==> config.mk <==
export PLATFORM = ihp-sg13g2
export DESIGN_NAME = calendar_sequencer
export DESIGN_NICKNAME = d
export VERILOG_FILES = /design/src/rtl/calendar_sequencer.sv
export SDC_FILE = /design/constraint.sdc
export NUM_CORES = 1
export LEC_CHECK = 0
export BUFFER_PORTS_ARGS = -buffer_cell sg13g2_buf_1
export CORE_MARGIN = 22
export CORE_UTILIZATION = 30
export DETAILED_ROUTE_END_ITERATION = 16
export GPL_TIMING_DRIVEN = 0
export PLACE_DENSITY = 0.48
export SYNTH_ARGS = -nofsm -noshare
export SYNTH_HDL_FRONTEND = slang
export SYNTH_SLANG_ARGS = --single-unit
==> constraint.sdc <==
create_clock -name clk -period 1.7 [get_ports clk]
set_input_delay 0.34 -clock clk [delete_from_list [all_inputs] [get_ports clk]]
set_output_delay 0.34 -clock clk [all_outputs]
set_load 0.03 [all_outputs]
==> src/rtl/calendar_sequencer.sv <==
// Calendar date sequencer: day-tick advance with leap years and a checked date-load FSM.
// Optional weekday tracking is built when CALENDAR_WEEKDAY_EN is defined.
module calendar_sequencer #(
  parameter int YEAR_MAX = 974
) (
  input  logic       clk,
  input  logic       rst,
  input  logic       day_tick,
  input  logic       set_valid,
  output logic       set_ready,
  input  logic [4:0] set_day,
  input  logic [3:0] set_month,
  input  logic [9:0] set_year,
`ifdef CALENDAR_WEEKDAY_EN
  input  logic [2:0] set_wday,
  output logic [2:0] weekday,
`endif
  output logic       set_done,
  output logic       set_err,
  output logic [4:0] day,
  output logic [3:0] month,
  output logic [9:0] year,
  output logic       year_wrap,
  output logic       tick_overrun
);

  localparam logic [9:0] YMAX = 10'(YEAR_MAX);

  typedef enum logic [1:0] {ST_IDLE, ST_CHECK, ST_COMMIT} state_t;

  typedef struct packed {
    logic [4:0] d;
    logic [3:0] m;
    logic [9:0] y;
  } date_t;

  state_t r_state;
  date_t  r_date;
  date_t  r_ld;
  logic   r_pend;
  logic   r_done;
  logic   r_err;
  logic   r_wrap;
  logic   r_ovr;

  date_t      w_nxt;
  logic       w_wrap;
  logic [4:0] w_len_cur;
  logic [4:0] w_len_ld;
  logic [4:0] w_ld_day;
  logic       w_ld_bad;

`ifdef CALENDAR_WEEKDAY_EN
  logic [2:0] r_wday;
  logic [2:0] r_ld_wday;
  logic [2:0] w_wday_nxt;
`endif

  // Year is an offset from 2025; the Gregorian leap rule works on the absolute year.
  function automatic logic [4:0] f_mlen(input logic [3:0] m, input logic [9:0] y);
    logic [11:0] fy;
    logic        leap;
    fy   = 12'd2025 + {2'b00, y};
    leap = (fy[1:0] == 2'b00) &&
           (((fy % 12'd100) != 12'd0) || ((fy % 12'd400) == 12'd0));
    case (m)
      4'd4, 4'd6, 4'd9, 4'd11: f_mlen = 5'd30;
      4'd2:                    f_mlen = leap ? 5'd29 : 5'd28;
      default:                 f_mlen = 5'd31;
    endcase
  endfunction

  always_comb begin
    w_len_cur = f_mlen(r_date.m, r_date.y);
    w_nxt     = r_date;
    w_wrap    = 1'b0;
    if (r_date.d < w_len_cur) begin
      w_nxt.d = r_date.d + 5'd1;
    end else begin
      w_nxt.d = 5'd1;
      if (r_date.m == 4'd12) begin
        w_nxt.m = 4'd1;
        if (r_date.y >= YMAX) begin
          w_nxt.y = 10'd0;
          w_wrap  = 1'b1;
        end else begin
          w_nxt.y = r_date.y + 10'd1;
        end
      end else begin
        w_nxt.m = r_date.m + 4'd1;
      end
    end
  end

  always_comb begin
    w_len_ld = f_mlen(r_ld.m, r_ld.y);
    w_ld_day = (r_ld.d > w_len_ld) ? w_len_ld : r_ld.d;
    w_ld_bad = (r_ld.m == 4'd0) || (r_ld.m > 4'd12) || (r_ld.d == 5'd0) || (r_ld.y > YMAX);
`ifdef CALENDAR_WEEKDAY_EN
    if (r_ld_wday > 3'd6) w_ld_bad = 1'b1;
    w_wday_nxt = (r_wday == 3'd6) ? 3'd0 : r_wday + 3'd1;
`endif
  end

  always_ff @(posedge clk) begin
    if (rst) begin
      r_state <= ST_IDLE;
      r_date  <= '{d: 5'd1, m: 4'd1, y: 10'd0};
      r_ld    <= '{d: 5'd1, m: 4'd1, y: 10'd0};
      r_pend  <= 1'b0;
      r_done  <= 1'b0;
      r_err   <= 1'b0;
      r_wrap  <= 1'b0;
      r_ovr   <= 1'b0;
`ifdef CALENDAR_WEEKDAY_EN
      r_wday    <= 3'd3;
      r_ld_wday <= 3'd3;
`endif
    end else begin
      r_done <= 1'b0;
      r_err  <= 1'b0;
      r_wrap <= 1'b0;
      r_ovr  <= 1'b0;
      case (r_state)
        ST_IDLE: begin
          if (r_pend) begin
            // Deferred tick goes first; a fresh tick this cycle re-arms the slot.
            r_date <= w_nxt;
            r_wrap <= w_wrap;
            r_pend <= day_tick;
`ifdef CALENDAR_WEEKDAY_EN
            r_wday <= w_wday_nxt;
`endif
          end else begin
            if (day_tick) begin
              r_date <= w_nxt;
              r_wrap <= w_wrap;
`ifdef CALENDAR_WEEKDAY_EN
              r_wday <= w_wday_nxt;
`endif
            end
            if (set_valid) begin
              r_ld    <= '{d: set_day, m: set_month, y: set_year};
              r_state <= ST_CHECK;
`ifdef CALENDAR_WEEKDAY_EN
              r_ld_wday <= set_wday;
`endif
            end
          end
        end
        ST_CHECK: begin
          if (day_tick) begin
            if (r_pend) r_ovr  <= 1'b1;
            else        r_pend <= 1'b1;
          end
          if (w_ld_bad) begin
            r_err   <= 1'b1;
            r_state <= ST_IDLE;
          end else begin
            r_ld.d  <= w_ld_day;
            r_state <= ST_COMMIT;
          end
        end
        ST_COMMIT: begin
          if (day_tick) begin
            if (r_pend) r_ovr  <= 1'b1;
            else        r_pend <= 1'b1;
          end
          r_date  <= r_ld;
          r_done  <= 1'b1;
          r_state <= ST_IDLE;
`ifdef CALENDAR_WEEKDAY_EN
          r_wday <= r_ld_wday;
`endif
        end
        default: r_state <= ST_IDLE;
      endcase
    end
  end

  assign set_ready    = (r_state == ST_IDLE) && !r_pend;
  assign set_done     = r_done;
  assign set_err      = r_err;
  assign day          = r_date.d;
  assign month        = r_date.m;
  assign year         = r_date.y;
  assign year_wrap    = r_wrap;
  assign tick_overrun = r_ovr;
`ifdef CALENDAR_WEEKDAY_EN
  assign weekday      = r_wday;
`endif

endmodule

==> results_dict.tcl, run 1 <==
set metrics [dict create \
    synth_seq_area_share 0.297 \
    wl_per_cell_um 25.0 \
    wl_um 19700 \
    post-route-drc-count 0 \
    arrival_ns 2.01 \
    hold_viol 0 \
    clk_pin_slew_worst_paths_ns 0.04 \
    synth_common_cells "66 x a21oi_1, 63 x nand2_1, 57 x nor2_1" \
    slowest_delay_ns 0.27 \
    grt_antenna_before_repair 0 \
    overflow 0 \
    critPathKind "reg2reg" \
    vdd_drop_max_mv 8.42 \
    synth_ff_type "dfrbpq_1" \
    required_ns 1.74 \
    worst_slack_ns -0.271 \
    cts_tree "done" \
    finalClockSkew_ns 0.00619 \
    hold_buffers 0 \
    power_frac_seq 0.525 \
    run_status "complete, but fails checks" \
    slowest_stage "or4_1" \
    power_switching_mw 0.742 \
    grt_usage 0.0657 \
    wl_metal4_um 800 \
    critPathLaunchType "flop" \
    io_buffers 45 \
    ys_types 39 \
    fin_setup_tns_ns -2.64 \
    fin_crit_sh 1.16 \
    synth.largest_area_cell "dfrbpq_1" \
    p_comb_frac 0.228 \
    cts_sinks 45 \
    taps 0 \
    clockBufferDepth 2 \
    syn_inst 589 \
    slew_violations 0 \
    worstPathCellList "buf_8, buf_4, and4_1, nor2_2, xnor2_1, a221oi_1, mux2_1, nor2_2, or4_1, nand3_1, buf_4, a21oi_2, a221oi_1" \
    start_util 0.305 \
    worst_slew_pin_slew_ns 0.259 \
    power_mw 2.96 \
    final_nets 809 \
    die_w_um 201 \
    vias 4778 \
    drt_iter0_drc 256 \
    r2r_cells 13 \
    fillers 1645 \
    row_count 41 \
    grt_pass1_wl_um 30500 \
    ys_ff_latch 45 \
    violations "setup timing" \
    synth.area.top_cells "dfrbpq_1 30%, a21oi_1 8.1%, nand2_1 6.2%" \
    min_path_cells 3 \
    via_per_inst 6.05 \
    p_sw_frac 0.251 \
    drt-metal2-wl_um 10600 \
    p_leak_nw 955 \
    cts_root_buffer "buf_8" \
    p_per_area_nw_per_um2 310 \
    die_y_um 201 \
    power.internal_mw 2.21 \
    hp-class "in2reg" \
    grt_setup_unrepaired "yes" \
    antennaDiodeCount 0 \
    ant_nets 0 \
    syn_avg_cell_area_um2 12.6 \
    clkLatencyLatePin_ns 0.19 \
    synth.yosys.warnings 1 \
    design.die.area_um2 40500 \
    crit_fanout 8 \
    drive_gt1_frac 0.157 \
    core-area_um2 24300 \
    final_cells 790 \
    syn_to_final_growth_pct 28.7 \
    timing.final.crit_period_ns 1.97 \
    max_slew_margin 0.897 \
    cts_max_level 3 \
    dp.cells 712 \
    yosys.area.top_type_share 0.297 \
    pin_count 47 \
    yosysMostFrequentCell "a21oi_1" \
    routabilityCongestion 0.478 \
    cap_violations 0 \
    syn_area_um2 7420 \
    grt_max_degree 9 \
    hpwl_um 15100 \
    metal3_length_um 8330 \
    endpoint_kind "flop" \
    fanout_violations 0 \
    max_freq_mhz 507 \
    setup_viol 11 \
    cts_buffers 9 \
    dr.pass1.iters 4 \
    first_global_vias 4657 \
    p_clk_frac 0.247 \
]
-- kinds of logic after synthesis --
family          share of synthesized area
flops                               0.297
mux                                0.0347
compound gates                      0.202
buf+inv                            0.0922
simple gates                        0.357
xor+xnor                           0.0157
other cells                      0.000978
-- layout by cell type, fill, tap and decap left out, types with 13 or more instances in the layout --
| cell | count |
|---|---|
| dfrbpq_1 | 33 |
| a221oi_1 | 17 |
| o21ai_1 | 42 |
| buf_8 | 23 |
| inv_1 | 24 |
| nor2_1 | 53 |
| nand2_1 | 56 |
| tiehi | 45 |
| or2_1 | 14 |
| nor3_1 | 28 |
| nand3_1 | 35 |
| a21oi_2 | 13 |
| buf_1 | 147 |
| and2_1 | 16 |
| a21oi_1 | 53 |
| buf_2 | 20 |
| buf_4 | 17 |
| nand2b_1 | 14 |
| nand4_1 | 13 |
-- cell type report --
type                            instances  area, um^2  area share
Clock buffer                           12         234      0.0245
Inverter                               23         129      0.0135
Tie cell                               45         327      0.0342
Buffer                                 46         553      0.0580
Sequential cell                        45        2230       0.233
Timing Repair Buffer                  151        1340       0.140
Clock inverter                          3        16.3     0.00171
Multi-Input combinational cell        465        4720       0.494
-- worst paths after layout --
| path | start | endpoint | slack (ns) |
|---|---|---|---|
| setup / recovery | year[0] | day[1] | -0.27 |
| hold reg to reg | r_ld[2] | r_ld[2] | 0.32 |
| setup reg to reg | year[0] | day[1] | -0.27 |
| hold / removal | set_month[1] | r_ld[11] | 0.32 |
-- metrics by stage --
stage,instance area [um^2],hold slack [ns],worst slack (ns),util
2_1_floorplan,7790,0.290,-0.0715,-
3_3_place_gp,8120,0.325,-0.350,0.334
3_5_place_dp,8360,0.319,-0.517,0.344
4_1_cts,9260,0.301,-0.270,0.381
5_1_grt,9550,0.299,-0.404,0.392
6_report,9550,0.318,-0.271,0.392
-- routing by layer --
| metal | GRT usage | up-vias | part of all wire |
|---|---|---|---|
| Metal5 | 0 | - | 0 |
| Metal4 | 0.00134 | 0 | 0.041 |
| Metal3 | 0.100 | 128 | 0.42 |
| Metal2 | 0.169 | 2183 | 0.54 |
| Metal1 | - | 2467 | - |
-- worst max-delay path: cells and delay by family, from the launching register on --
family,cells,cell delay (ns)
AOI/OAI and AO/OA,3,0.41
xor gates and xnor gates,1,0.14
muxes,1,0.15
and+or+nand+nor,5,0.63
buffers and inverters,3,0.30
DFF,1,0.19
-- flip-flops by register name, indices dropped and copies added (netlist names) --
register,cells
month,4
day,5
year,10
year_wrap,1
r_state,2
r_ld,19
r_pend,1
set_err,1
tick_overrun,1
set_done,1
-- power by group through the flow --
stage | logic (mW) | clock network, mW | registers, mW
after CTS | 0.651 | 0.762 | 1.54
after detailed placement | 0.601 | 0 | 1.56
after global placement | 0.577 | 0 | 1.55
after global routing | 0.742 | 0.810 | 1.56
final | 0.675 | 0.731 | 1.55
after floorplan | 0.415 | 0 | 1.57
-- timing repair --
action | CTS | global route
setup buffers | 47 | 26
endpoints found under the hold margin | 0 | 0
gates resized for setup | 71 | 34
setup endpoints to repair | 20 | 22
pin swaps | 49 | 37
Power figures use the tool's default switching activity.
==> run 2, diff against run 1 <==
CORE_UTILIZATION = 33   (was 30)
PLACE_DENSITY = 0.52   (was 0.48)
==> run 2 against run 1 <==
Compared with the run above: global-route usage rose by 0.22 points; largest power group unchanged; utilization rose by 3.3 points; sequential power barely moved; non-clock buffer count fell by 14; critical path depth rose by 1; the flow still finishes with violations (setup timing); sequential cell count did not move; clock-buffer cell count rose by 1; clock power barely moved; critical endpoint is now month[1].
==> results_dict.tcl, run 2 (synthesized netlist as in run 1, its figures left out) <==
set metrics [dict create \
    slowest_delay_ns 0.20 \
    hp-class "in2reg" \
    run_status "complete, but fails checks" \
    crit_start "year[1]" \
    violations "setup timing" \
    r2r_start "year[1]" \
    crit_fanout 8 \
    core-area_um2 22100 \
    fin_crit_sh 1.14 \
    fin_area_um2 9390 \
    arrival_ns 2.00 \
    post-route-drc-count 0 \
    r2r_slack_ns -0.24 \
    p_leak_nw 826 \
    setup_viol 11 \
    critPathMostFrequentCell "nand3_1" \
    final_cell_mix "138 x buf_1, 59 x nand2_1, 54 x nor2_1" \
    fanout_violations 0 \
    cts_tree "done" \
    fin_util 0.425 \
    critPathKind "reg2reg" \
    slowest_stage "dfrbpq_2" \
    clk_pin_slew_worst_paths_ns 0.03 \
    start_util 0.336 \
    wl_um 19200 \
    vdd_drop_max_mv 17.2 \
    die_y_um 194 \
    timing.final.crit_period_ns 1.94 \
    largest_register_ffs 19 \
    top_register "r_ld" \
    finalClockSkew_ns 0.00562 \
    drt_iter0_drc 296 \
    taps 0 \
    dr.pass1.iters 4 \
    drive_gt1_frac 0.154 \
    cts_root_buffer "buf_8" \
    min_path_cells 3 \
    mostFrequentLayoutCell "buf_1" \
    r2r_cells 14 \
    place_worst_setup_slack_ns -0.479 \
    ant_nets 0 \
    path_delay_family "simple AND/OR/NAND/NOR gates" \
    hold_buffers 0 \
    vias 4764 \
    cts_max_level 3 \
    antennaDiodeCount 0 \
    final_cells 777 \
    worst_slack_ns -0.241 \
    routabilityCongestion 0.478 \
    final_nets 795 \
    fin_setup_tns_ns -2.15 \
    via_per_inst 6.13 \
    required_ns 1.76 \
    clkLatencyLatePin_ns 0.18 \
    pin_count 47 \
    hp-start "set_month[2]" \
    grt_antenna_before_repair 0 \
    fillers 1460 \
    overflow 0 \
    crit_buf_inv 4 \
    dpl_cell_area_um2 8360 \
    grt_max_degree 9 \
    dp.cells 712 \
    endpoint_kind "flop" \
    critPathLaunchType "flop" \
    cts_buffers 9 \
    worst_slew_pin_slew_ns 0.246 \
    grt_usage 0.0679 \
    wl_per_cell_um 24.7 \
    whs_endpoint "r_ld[12]" \
    grt_pass1_wl_um 29500 \
    max_freq_mhz 515 \
    design.die.area_um2 37600 \
    clockBufferDepth 2 \
    hpwl_um 14700 \
    hold_viol 0 \
    cap_violations 0 \
    io_buffers 45 \
    r2r_end "month[1]" \
    first_global_vias 4628 \
    cts_sinks 45 \
    worstPathCellList "buf_16, nand4_1, buf_4, nand3_1, buf_1, a221oi_1, nand2b_1, a21oi_1, nor3_1, or4_1, nand3_1, buf_8, or4_1, nand3_1" \
    max_slew_margin 0.902 \
    syn_to_final_growth_pct 26.6 \
    grt_setup_unrepaired "yes" \
    die_w_um 194 \
    row_count 39 \
    p_per_area_nw_per_um2 315 \
    slew_violations 0 \
]
run 2: power by group:
group / internal, mW / switching [mW] / total [mW]
combinational: 0.290 / 0.379 / 0.668
clock: 0.421 / 0.312 / 0.734
sequential: 1.51 / 0.0437 / 1.55
run 2: through the flow:
step           power, mW  hold slack, ns
2_1_floorplan       1.98           0.290
3_3_place_gp        2.13           0.326
3_5_place_dp        2.15           0.323
4_1_cts             2.94           0.316
5_1_grt             3.10           0.313
6_report            2.96           0.326
run 2: layout make-up:
class	count	area, um^2	share of cell area
Tie cell	45	327	0.0348
Sequential cell	45	2230	0.237
Inverter	23	132	0.0141
Buffer	45	521	0.0555
Clock inverter	3	16.3	0.00174
Clock buffer	13	241	0.0257
Multi-Input combinational cell	465	4700	0.500
Timing Repair Buffer	138	1230	0.131
run 2: per-layer routing:
layer	routed length (um)	up-vias	track usage
Metal5	5	-	0
Metal4	705	2	0.00194
Metal3	8040	139	0.103
Metal2	10400	2183	0.175
Metal1	-	2440	-
run 2: tightest hold or removal path: stages:
cell and delay, ns:
buf_1 0.05, nand2_1 0.03, a21oi_1 0.05
run 2: repair_timing:
item	in CTS	in global routing
gates resized for setup	61	44
setup buffers	35	26
endpoints found under the setup margin	21	24
pin swaps	40	37
run 2: worst max path at each step:
stage | endpoint | slack [ns] | cells past startpoint
4_1_cts | r_ld[15] | -0.34 | 14
5_1_grt | month[1] | -0.38 | 15
3_5_place_dp | day[1] | -0.48 | 14
3_3_place_gp | day[1] | -0.33 | 13
6_report | month[1] | -0.24 | 14
2_1_floorplan | day[2] | -0.07 | 14
==> run 3, diff against run 2 <==
REMOVE_ABC_BUFFERS = 1   (was unset)
==> run 3 against run 2 <==
Compared with the run above: the run still ends with setup timing unresolved; total power fell by 2.6%; utilization fell by 2.0 points; clock-buffer cell count fell by 4; first-iteration DRC count fell by 4.7%; worst hold slack got worse by 0.00057 ns; critical endpoint is now r_ld[14]; largest cell class unchanged.
==> results_dict.tcl, run 3 (synthesized netlist as in run 1, its figures left out) <==
set metrics [dict create \
    run_status "complete, but fails checks" \
    violations "setup timing" \
    design.die.area_um2 37600 \
    grt_setup_unrepaired "yes" \
    grt_pass1_wl_um 28400 \
    via_per_inst 6.28 \
    cts_sinks 45 \
    clk_pin_slew_worst_paths_ns 0.03 \
    finalClockSkew_ns 0.00508 \
    endpoint_kind "flop" \
    vias 4665 \
    cts_tree "done" \
    vdd_drop_max_mv 7.10 \
    syn_to_final_growth_pct 20.7 \
    critPathLaunchType "flop" \
    ant_nets 0 \
    p_clk_frac 0.237 \
    wl_per_cell_um 24.7 \
    timing.final.crit_period_ns 1.98 \
    dp.cells 681 \
    cap_violations 0 \
    power_frac_seq 0.542 \
    slew_violations 0 \
    arrival_ns 2.03 \
    p_sw_frac 0.246 \
    dr.pass1.iters 4 \
    io_buffers 46 \
    taps 0 \
    cts_max_level 3 \
    power_switching_mw 0.709 \
    start_util 0.336 \
    hp-class "in2reg" \
    p_per_area_nw_per_um2 322 \
    power.internal_mw 2.17 \
    clockBufferDepth 2 \
    required_ns 1.75 \
    grt_usage 0.0648 \
    drt_iter0_drc 282 \
    place_worst_setup_slack_ns -0.764 \
    final_cell_mix "113 x buf_1, 60 x nand2_1, 56 x a21oi_1" \
    top_register "r_ld" \
    crit_fanout 4 \
    cts_buffers 9 \
    max_slew_margin 0.889 \
    fin_crit_sh 1.17 \
    clkLatencyLatePin_ns 0.18 \
    die_y_um 194 \
    p_leak_nw 847 \
    setup_viol 11 \
    grt_max_degree 9 \
    final_cells 743 \
    mostFrequentLayoutCell "buf_1" \
    hold_viol 0 \
    worst_slew_pin_slew_ns 0.278 \
    first_global_vias 4505 \
    routabilityCongestion 0.474 \
    fin_setup_tns_ns -2.02 \
    pin_count 47 \
    p_comb_frac 0.221 \
    largest_register_ffs 19 \
    overflow 0 \
    row_count 39 \
    wl_um 18300 \
    post-route-drc-count 0 \
    fanout_violations 0 \
    max_freq_mhz 504 \
    grt_antenna_before_repair 0 \
    core-area_um2 22100 \
    die_w_um 194 \
    dpl_cell_area_um2 7930 \
    cts_root_buffer "buf_8" \
    antennaDiodeCount 0 \
    worst_slack_ns -0.285 \
    fin_util 0.406 \
    final_nets 765 \
    critPathKind "reg2reg" \
    hpwl_um 13800 \
    fillers 1472 \
    drive_gt1_frac 0.143 \
    fin_area_um2 8950 \
]
## run 3: changes by cell type in the layout (fill, tap and decap cells not counted), moves of 2 or more
| cell | previous run | this run |
|---|---|---|
| buf_4 | 17 | 7 |
| inv_2 | 4 | 2 |
| a21oi_2 | 13 | 10 |
| buf_8 | 23 | 18 |
| nor4_1 | 9 | 7 |
| a21o_2 | 0 | 2 |
| buf_1 | 138 | 113 |
| a21oi_1 | 53 | 56 |
| buf_2 | 17 | 24 |
| nor4_2 | 3 | 5 |
| a21o_1 | 12 | 10 |
## run 3: timing repair
| item | in CTS | in global routing |
|---|---|---|
| hold endpoints to repair | 0 | 0 |
| hold buffers | 0 | 0 |
| setup buffers | 34 | 20 |
| endpoints found under the setup margin | 18 | 20 |
| pin swaps | 32 | 25 |
| resized for setup | 73 | 19 |
## run 3: worst max-delay path, stage by stage (launching register included)
cell and delay, ns:
dfrbpq_2 0.19, buf_8 0.08, nand4_1 0.10, buf_2 0.12
and4_2 0.10, a221oi_1 0.13, nand4_1 0.18, buf_2 0.13
buf_2 0.09, mux2_2 0.14, mux2_1 0.17, nor3_2 0.10
a221oi_1 0.08, a221oi_1 0.17, o21ai_1 0.08
## run 3: final timing paths
check	endpoint	cells after the start	start	slack, ns
min reg2reg	tick_overrun	2	r_pend	0.33
max	r_ld[14]	14	r_ld[4]	-0.28
min	r_ld[11]	3	set_month[1]	0.33
max reg2reg	r_ld[14]	14	r_ld[4]	-0.28
## run 3: cell type report
| cell class | instances | area [um^2] | share of cell area |
|---|---|---|---|
| multi-input combinational | 465 | 4690 | 0.523 |
| sequential | 45 | 2230 | 0.249 |
| timing repair buffer | 153 | 1350 | 0.151 |
| tie | 45 | 327 | 0.0365 |
| clock buffer | 9 | 212 | 0.0237 |
| inverter | 23 | 134 | 0.0150 |
| clock inverter | 3 | 16.3 | 0.00182 |
## run 3: through the flow
stage | total power [mW] | hold slack (ns)
global route | 3.01 | 0.318
CTS | 2.86 | 0.314
floorplan | 1.92 | 0.290
finish | 2.88 | 0.326
global placement | 2.06 | 0.317
detailed placement | 2.10 | 0.324
## run 3: per-layer routing
| metal | routed length (um) | GRT usage |
|---|---|---|
| Metal2 | 9560 | 0.167 |
| Metal3 | 7850 | 0.0999 |
| Metal4 | 929 | 0.000242 |
| Metal5 | 1 | 0 |
## run 3: power by group through the flow
stage | Sequential, mW | Clock (mW) | Combinational [mW]
after global placement | 1.61 | 0 | 0.451
after detailed placement | 1.56 | 0 | 0.537
after global routing | 1.57 | 0.745 | 0.699
final | 1.56 | 0.683 | 0.636
after CTS | 1.56 | 0.709 | 0.596
after floorplan | 1.60 | 0 | 0.317
